--- config.mk ---
export PLATFORM = asap7
export DESIGN_NAME = i2c_receiver
export DESIGN_NICKNAME = d
export VERILOG_FILES = /design/src/rtl/i2c_receiver.sv
export SDC_FILE = /design/constraint.sdc
export NUM_CORES = 1
export LEC_CHECK = 0
export BUFFER_PORTS_ARGS = -buffer_cell BUFx3_ASAP7_75t_R
export CAP_MARGIN = 20
export CORE_MARGIN = 1
export CORE_UTILIZATION = 40
export CORNER = BC
export CTS_BUF_LIST = BUFx8_ASAP7_75t_R
export CTS_CLUSTER_SIZE = 10
export DETAILED_ROUTE_END_ITERATION = 6
export HOLD_SLACK_MARGIN = 5.0
export PLACE_DENSITY = 0.64
export SYNTH_ARGS = -nofsm -noshare
export SYNTH_HDL_FRONTEND = slang
export SYNTH_SLANG_ARGS = --single-unit
--- constraint.sdc ---
# times in ps, capacitances in fF
create_clock -name clk -period 630 [get_ports clk]
set_input_delay 31.5 -clock clk [delete_from_list [all_inputs] [get_ports clk]]
set_output_delay 31.5 -clock clk [all_outputs]
set_load 0.5 [all_outputs]
--- src/rtl/i2c_receiver.sv ---
// rtl/i2c_receiver.sv - I2C target that ACKs its address, collects DATA_W-bit writes and serves reads.
// Optional macro I2C_GENERAL_CALL_EN: ACK address 7'h00 for writes (general call).
module i2c_receiver #(
    parameter int DATA_W = 16
) (
    input  logic              clk,
    input  logic              rst,
    input  logic [6:0]        I2C_ADDR,
    input  logic [DATA_W-1:0] RD_DATA,
    input  logic              SCL,
    input  logic              SDA_IN,
    output logic              SDA_OUT,
    output logic              SDA_OE,
    output logic [DATA_W-1:0] WR_DATA,
    output logic              WR_STB,
    output logic              BUSY
);
    localparam int NB = DATA_W / 8;
    localparam int CW = $clog2(NB + 1);

    typedef enum logic [2:0] {
        S_IDLE, S_ADDR, S_ADDR_ACK, S_WR_BYTE, S_WR_ACK, S_RD_BYTE, S_RD_ACK, S_WAIT_STOP
    } state_t;

    state_t            state_q;
    logic              scl_q, sda_q;
    logic [3:0]        bit_cnt_q;
    logic [CW-1:0]     byte_cnt_q;
    logic [6:0]        shift_q;
    logic              rnw_q;
    logic [DATA_W-1:0] word_q, tx_q, wr_data_q;
    logic              sda_out_q, sda_oe_q, wr_stb_q, busy_q;

    logic              rise, fall, start_det, stop_det, addr_hit;
    logic [7:0]        byte_d;
    logic [DATA_W-1:0] word_d;

    assign rise      = SCL & ~scl_q;
    assign fall      = ~SCL & scl_q;
    assign start_det = SCL & scl_q & sda_q & ~SDA_IN;
    assign stop_det  = SCL & scl_q & ~sda_q & SDA_IN;
    assign byte_d    = {shift_q, SDA_IN};
    assign word_d    = (word_q << 8) | DATA_W'(byte_d);

    always_comb begin
`ifdef I2C_GENERAL_CALL_EN
        if (byte_d[7:1] == 7'h00)
            addr_hit = ~byte_d[0];
        else
            addr_hit = (byte_d[7:1] == I2C_ADDR);
`else
        addr_hit = (byte_d[7:1] == I2C_ADDR);
`endif
    end

    always_ff @(posedge clk or posedge rst) begin
        if (rst) begin
            state_q    <= S_IDLE;
            scl_q      <= 1'b1;
            sda_q      <= 1'b1;
            bit_cnt_q  <= '0;
            byte_cnt_q <= '0;
            shift_q    <= '0;
            rnw_q      <= 1'b0;
            word_q     <= '0;
            tx_q       <= '0;
            wr_data_q  <= '0;
            sda_out_q  <= 1'b1;
            sda_oe_q   <= 1'b0;
            wr_stb_q   <= 1'b0;
            busy_q     <= 1'b0;
        end else begin
            scl_q    <= SCL;
            sda_q    <= SDA_IN;
            wr_stb_q <= 1'b0;
            if (start_det) begin
                state_q    <= S_ADDR;
                bit_cnt_q  <= '0;
                byte_cnt_q <= '0;
                sda_oe_q   <= 1'b0;
                sda_out_q  <= 1'b1;
                busy_q     <= 1'b1;
            end else if (stop_det) begin
                state_q   <= S_IDLE;
                sda_oe_q  <= 1'b0;
                sda_out_q <= 1'b1;
                busy_q    <= 1'b0;
            end else begin
                case (state_q)
                    S_ADDR: begin
                        if (rise && bit_cnt_q < 4'd8) begin
                            shift_q   <= byte_d[6:0];
                            bit_cnt_q <= bit_cnt_q + 4'd1;
                            if (bit_cnt_q == 4'd7) begin
                                rnw_q <= byte_d[0];
                                if (!addr_hit)
                                    state_q <= S_WAIT_STOP;
                                if (byte_d[0])
                                    tx_q <= RD_DATA;
                            end
                        end else if (fall && bit_cnt_q == 4'd8) begin
                            sda_oe_q  <= 1'b1;
                            sda_out_q <= 1'b0;
                            state_q   <= S_ADDR_ACK;
                        end
                    end
                    S_ADDR_ACK: begin
                        if (fall) begin
                            if (rnw_q) begin
                                sda_oe_q  <= 1'b1;
                                sda_out_q <= tx_q[DATA_W-1];
                                tx_q      <= tx_q << 1;
                                bit_cnt_q <= 4'd1;
                                state_q   <= S_RD_BYTE;
                            end else begin
                                sda_oe_q  <= 1'b0;
                                sda_out_q <= 1'b1;
                                bit_cnt_q <= '0;
                                state_q   <= S_WR_BYTE;
                            end
                        end
                    end
                    S_WR_BYTE: begin
                        if (rise && bit_cnt_q < 4'd8) begin
                            shift_q   <= byte_d[6:0];
                            bit_cnt_q <= bit_cnt_q + 4'd1;
                            if (bit_cnt_q == 4'd7) begin
                                // Bytes beyond the word are refused by withholding the ACK.
                                if (byte_cnt_q == CW'(NB)) begin
                                    state_q <= S_WAIT_STOP;
                                end else begin
                                    word_q <= word_d;
                                    if (byte_cnt_q == CW'(NB - 1)) begin
                                        wr_data_q <= word_d;
                                        wr_stb_q  <= 1'b1;
                                    end
                                end
                            end
                        end else if (fall && bit_cnt_q == 4'd8) begin
                            sda_oe_q   <= 1'b1;
                            sda_out_q  <= 1'b0;
                            byte_cnt_q <= byte_cnt_q + 1'b1;
                            state_q    <= S_WR_ACK;
                        end
                    end
                    S_WR_ACK: begin
                        if (fall) begin
                            sda_oe_q  <= 1'b0;
                            sda_out_q <= 1'b1;
                            bit_cnt_q <= '0;
                            state_q   <= S_WR_BYTE;
                        end
                    end
                    S_RD_BYTE: begin
                        if (fall) begin
                            if (bit_cnt_q < 4'd8) begin
                                sda_out_q <= tx_q[DATA_W-1];
                                tx_q      <= tx_q << 1;
                                bit_cnt_q <= bit_cnt_q + 4'd1;
                            end else begin
                                sda_oe_q   <= 1'b0;
                                sda_out_q  <= 1'b1;
                                bit_cnt_q  <= '0;
                                byte_cnt_q <= byte_cnt_q + 1'b1;
                                state_q    <= S_RD_ACK;
                            end
                        end
                    end
                    S_RD_ACK: begin
                        // bit_cnt_q doubles as "master ACKed, more to send" flag here.
                        if (rise) begin
                            if (SDA_IN || byte_cnt_q == CW'(NB))
                                state_q <= S_WAIT_STOP;
                            else
                                bit_cnt_q <= 4'd1;
                        end else if (fall && bit_cnt_q == 4'd1) begin
                            sda_oe_q  <= 1'b1;
                            sda_out_q <= tx_q[DATA_W-1];
                            tx_q      <= tx_q << 1;
                            state_q   <= S_RD_BYTE;
                        end
                    end
                    default: ;
                endcase
            end
        end
    end

    assign SDA_OUT = sda_out_q;
    assign SDA_OE  = sda_oe_q;
    assign WR_DATA = wr_data_q;
    assign WR_STB  = wr_stb_q;
    assign BUSY    = busy_q;
endmodule

==> run metrics <==
status complete, no violations; cts bufs inserted 9; DR vias/cell 6.38; Max VDD drop 3990 uV; vias in the first global route 3414; Syn Inst Count around 350; Register Area 23.9 um^2; critical-path maximum fanout 17; chip width 13.4 um; largest stage delay on the critical path 77 ps; vias 3486; initial DRC count 132; Seq cells post-synth 63; Final Slew Violations 0; Setup TNS 0 ps; final core utilization between 40% and 50%; leakage 34.0 nW; min setup slack post-route 348 ps; Clock Latency Late Sink 41 ps; Clock Tree Buf Depth 2; worst min path class primary input to flip-flop; Mapped Area between 50 and 60 um^2; worst path arrival time 308 ps; cell mode on critical path AOI21x1; Reg clk slew, reported paths about 12 ps; Total Wirelength around 940 um; share of cells above drive strength 1 between 30 and 40%; Area Growth Syn to Fin 19.5%; hold depth 2; Cell Int Power 0.000413 W; Nets 486; pre-CTS WS ~350 ps; Worst Path Buf+Inv 2; final number of setup-violating endpoints 0; PD cells 11000 nW/um^2; Pwr Total 0.000678 W; Sw Share 39.1%; Filler Cells Inserted 694; Clock Power Share between 10% and 20%; clk root buf BUFx8; Seq/Total Area, Yosys a little under half; clock skew 2.52 ps; H-tree level count 3; routed wl M3 around 460 um; pin count of the biggest net entering global routing 64; Antenna Cells 0; postcts setup bufs 0; Psw 0.000265 W; Hold EP sda_q$_DFF_PP1_; I/O pins 47; delay-heaviest family, CP compound AO/OA/AOI/OAI gates; Wirelength per Cell 1.72 um; Distinct cells, synth 38; CP Cell Sequence INVx1 -> AND2x2 -> AOI21x1 -> BUFx10 -> NAND2x1 -> OA211x2 -> AOI21x1; CP Capture Type flip-flop; number of port buffers between 40 and 50; Yosys warning count 1; multi-input logic area 24.3 um^2; Flop pwr share 37.1%; Slowest cell on crit path DFFASRHQNx1; Max-cap violations 0; remaining antenna violation count 0; # rows 41; detailed-route DRC error count 0; Comb power frac 44.0%; CP required around 660 ps; max_slew headroom 51.7%; Pre-Repair DR Iteration Count 4; Setup Crit Path Kind flip-flop to flip-flop; global route overflow 0; FF-to-FF Start state_q[1]$_DFFE_PP0P_; Syn Area/Cell about 0.15 um^2; Total GRT Usage 6.79%; fin crit share 44.8%; Initial Util about two fifths; DIE AREA 178 um^2; clock sink total 63; Post-CTS Hold Buffers 3; cells resized by post-CTS repair 0; reg2reg path depth 7; R2R Setup Slk about 350 ps; first-pass GRT wire length around 1600 um; RSZ-0062 raised after global routing no; Final Hold Viols 0; M4 wire len 84 um; M2 WL 360 um; nature of the critical path startpoint flip-flop; Hold Slack 10.8 ps; RePlAce Congestion 0.512; post-DP HPWL 681 um; worst-margin pin slew ~150 ps; r2r endpoint tx_q[4]$_DFFE_PP0P_; CTS tree built; chip height 13.4 um; fmax 3.54 GHz; core box area ~120 um^2; final period demand of the worst path 282 ps; hold path start SDA_IN
## cell usage after synthesis
cell	instances	area (um^2)
AO221x1	2	0.292
AO22x1	1	0.131
BUFx2	6	0.437
AO21x1	12	1.05
OA21x2	32	3.27
AND3x2	3	0.306
INVx2	1	0.0583
OAI21x1	3	0.350
OR2x2	3	0.262
BUFx6f	6	0.875
INVx1	33	1.44
AO21x2	1	0.102
AND4x2	1	0.117
NOR3x1	1	0.160
OR4x1	4	0.408
OA211x2	21	2.45
MAJx2	1	0.131
NOR2x1	4	0.350
AO32x2	1	0.131
INVx3	2	0.146
OR3x2	1	0.102
OR3x1	8	0.700
XNOR2x2	1	0.160
NAND2x1	47	4.11
OAI22x1	1	0.146
AND2x2	22	1.92
AO32x1	1	0.117
TIEHIx1	1	0.0437
AND3x1	13	1.14
AOI21x1	32	3.73
BUFx3	4	0.350
AND5x1	1	0.117
NAND2x2	1	0.146
DFFASRHQNx1	63	23.9
XOR2x2	7	1.12
NOR3x2	1	0.292
AND4x1	8	0.816
XOR2x1	1	0.175
## metrics by stage
step,instances,cell area [um^2]
floorplan,413,54.3
global placement,526,59.1
detailed placement,527,59.3
CTS,546,61.6
global route,546,61.6
finish,546,61.6
## worst max-delay path by stage
stage,start,to,depth (start not counted)
6_report,state_q[1]$_DFFE_PP0P_,tx_q[4]$_DFFE_PP0P_,7
3_5_place_dp,state_q[1]$_DFFE_PP0P_,WR_DATA[0]$_DFFE_PP0P_,7
5_1_grt,state_q[1]$_DFFE_PP0P_,tx_q[4]$_DFFE_PP0P_,7
4_1_cts,state_q[1]$_DFFE_PP0P_,tx_q[4]$_DFFE_PP0P_,7
3_3_place_gp,state_q[1]$_DFFE_PP0P_,tx_q[4]$_DFFE_PP0P_,6
2_1_floorplan,bit_cnt_q[3]$_DFFE_PP0P_,tx_q[0]$_DFFE_PP0P_,7
## kinds of logic (layout without fill, tap and decap cells)
family | after synthesis | count (layout) | share of synthesized area [%]
compound gates | 107 | 107 | 22.8
xor+xnor | 9 | 9 | 2.83
fa+ha+maj | 1 | 1 | 0.255
buf+inv | 52 | 103 | 6.42
flops | 63 | 63 | 46.3
other cells | 1 | 63 | 0.0849
simple gates | 118 | 118 | 21.2
## registers in the layout, summed over array words and instances, names as in the netlist, 2 cells and up
| name | count |
|---|---|
| byte_cnt_q | 2 |
| WR_DATA | 16 |
| tx_q | 16 |
| state_q | 3 |
| shift_q | 7 |
| word_q | 8 |
| bit_cnt_q | 4 |
## worst register-to-register path: cells and delay by family (launching register included)
family          cells  stage delay, ps
compound gates      3              79
flops               1              77
buf+inv             2              74
simple gates        2              39
## area by class of cell
| cell class | count | area share, % |
|---|---|---|
| clock buffers | 9 | 2.56 |
| clock inverters | 7 | 0.758 |
| inverters | 36 | 2.70 |
| multi-input cells | 235 | 39.5 |
| flip-flops and latches | 63 | 38.8 |
| well taps | 82 | 3.88 |
| tie cells | 63 | 4.48 |
| repair buffers | 51 | 7.36 |
## routing by layer
layer  up-vias  share of wire [%]  track usage [%]
M7           -                  0                0
M6           0                  0                0
M5           0                4.0             2.67
M4          33                8.9             2.69
M3         173                 49             13.3
M2        1932                 38             14.9
M1        1348                  -                -
## cell usage in the layout (no fill, tap or decap), types with 4 or more instances in the layout
| cell | instances |
|---|---|
| DFFASRHQNx1 | 63 |
| TIEHIx1 | 63 |
| NAND2x1 | 47 |
| BUFx3 | 47 |
| INVx1 | 32 |
| AOI21x1 | 32 |
| OA21x2 | 32 |
| AND2x2 | 22 |
| OA211x2 | 21 |
| AND3x1 | 13 |
| AO21x1 | 12 |
| BUFx8 | 9 |
| OR3x1 | 8 |
| AND4x1 | 8 |
| XOR2x2 | 7 |
| INVx2 | 6 |
| INVx3 | 4 |
| NOR2x1 | 4 |
| OR4x1 | 4 |
## power groups by stage
stage	clock, W	sequential [W]	combinational, W
final	0.000129	0.000251	0.000298
after global routing	0.000136	0.000255	0.000313
after CTS	0.000131	0.000252	0.000299
after detailed placement	0	0.000254	0.000298
after global placement	0	0.000253	0.000290
after floorplan	0	0.000231	0.000289
Power figures use the tool's default switching activity.
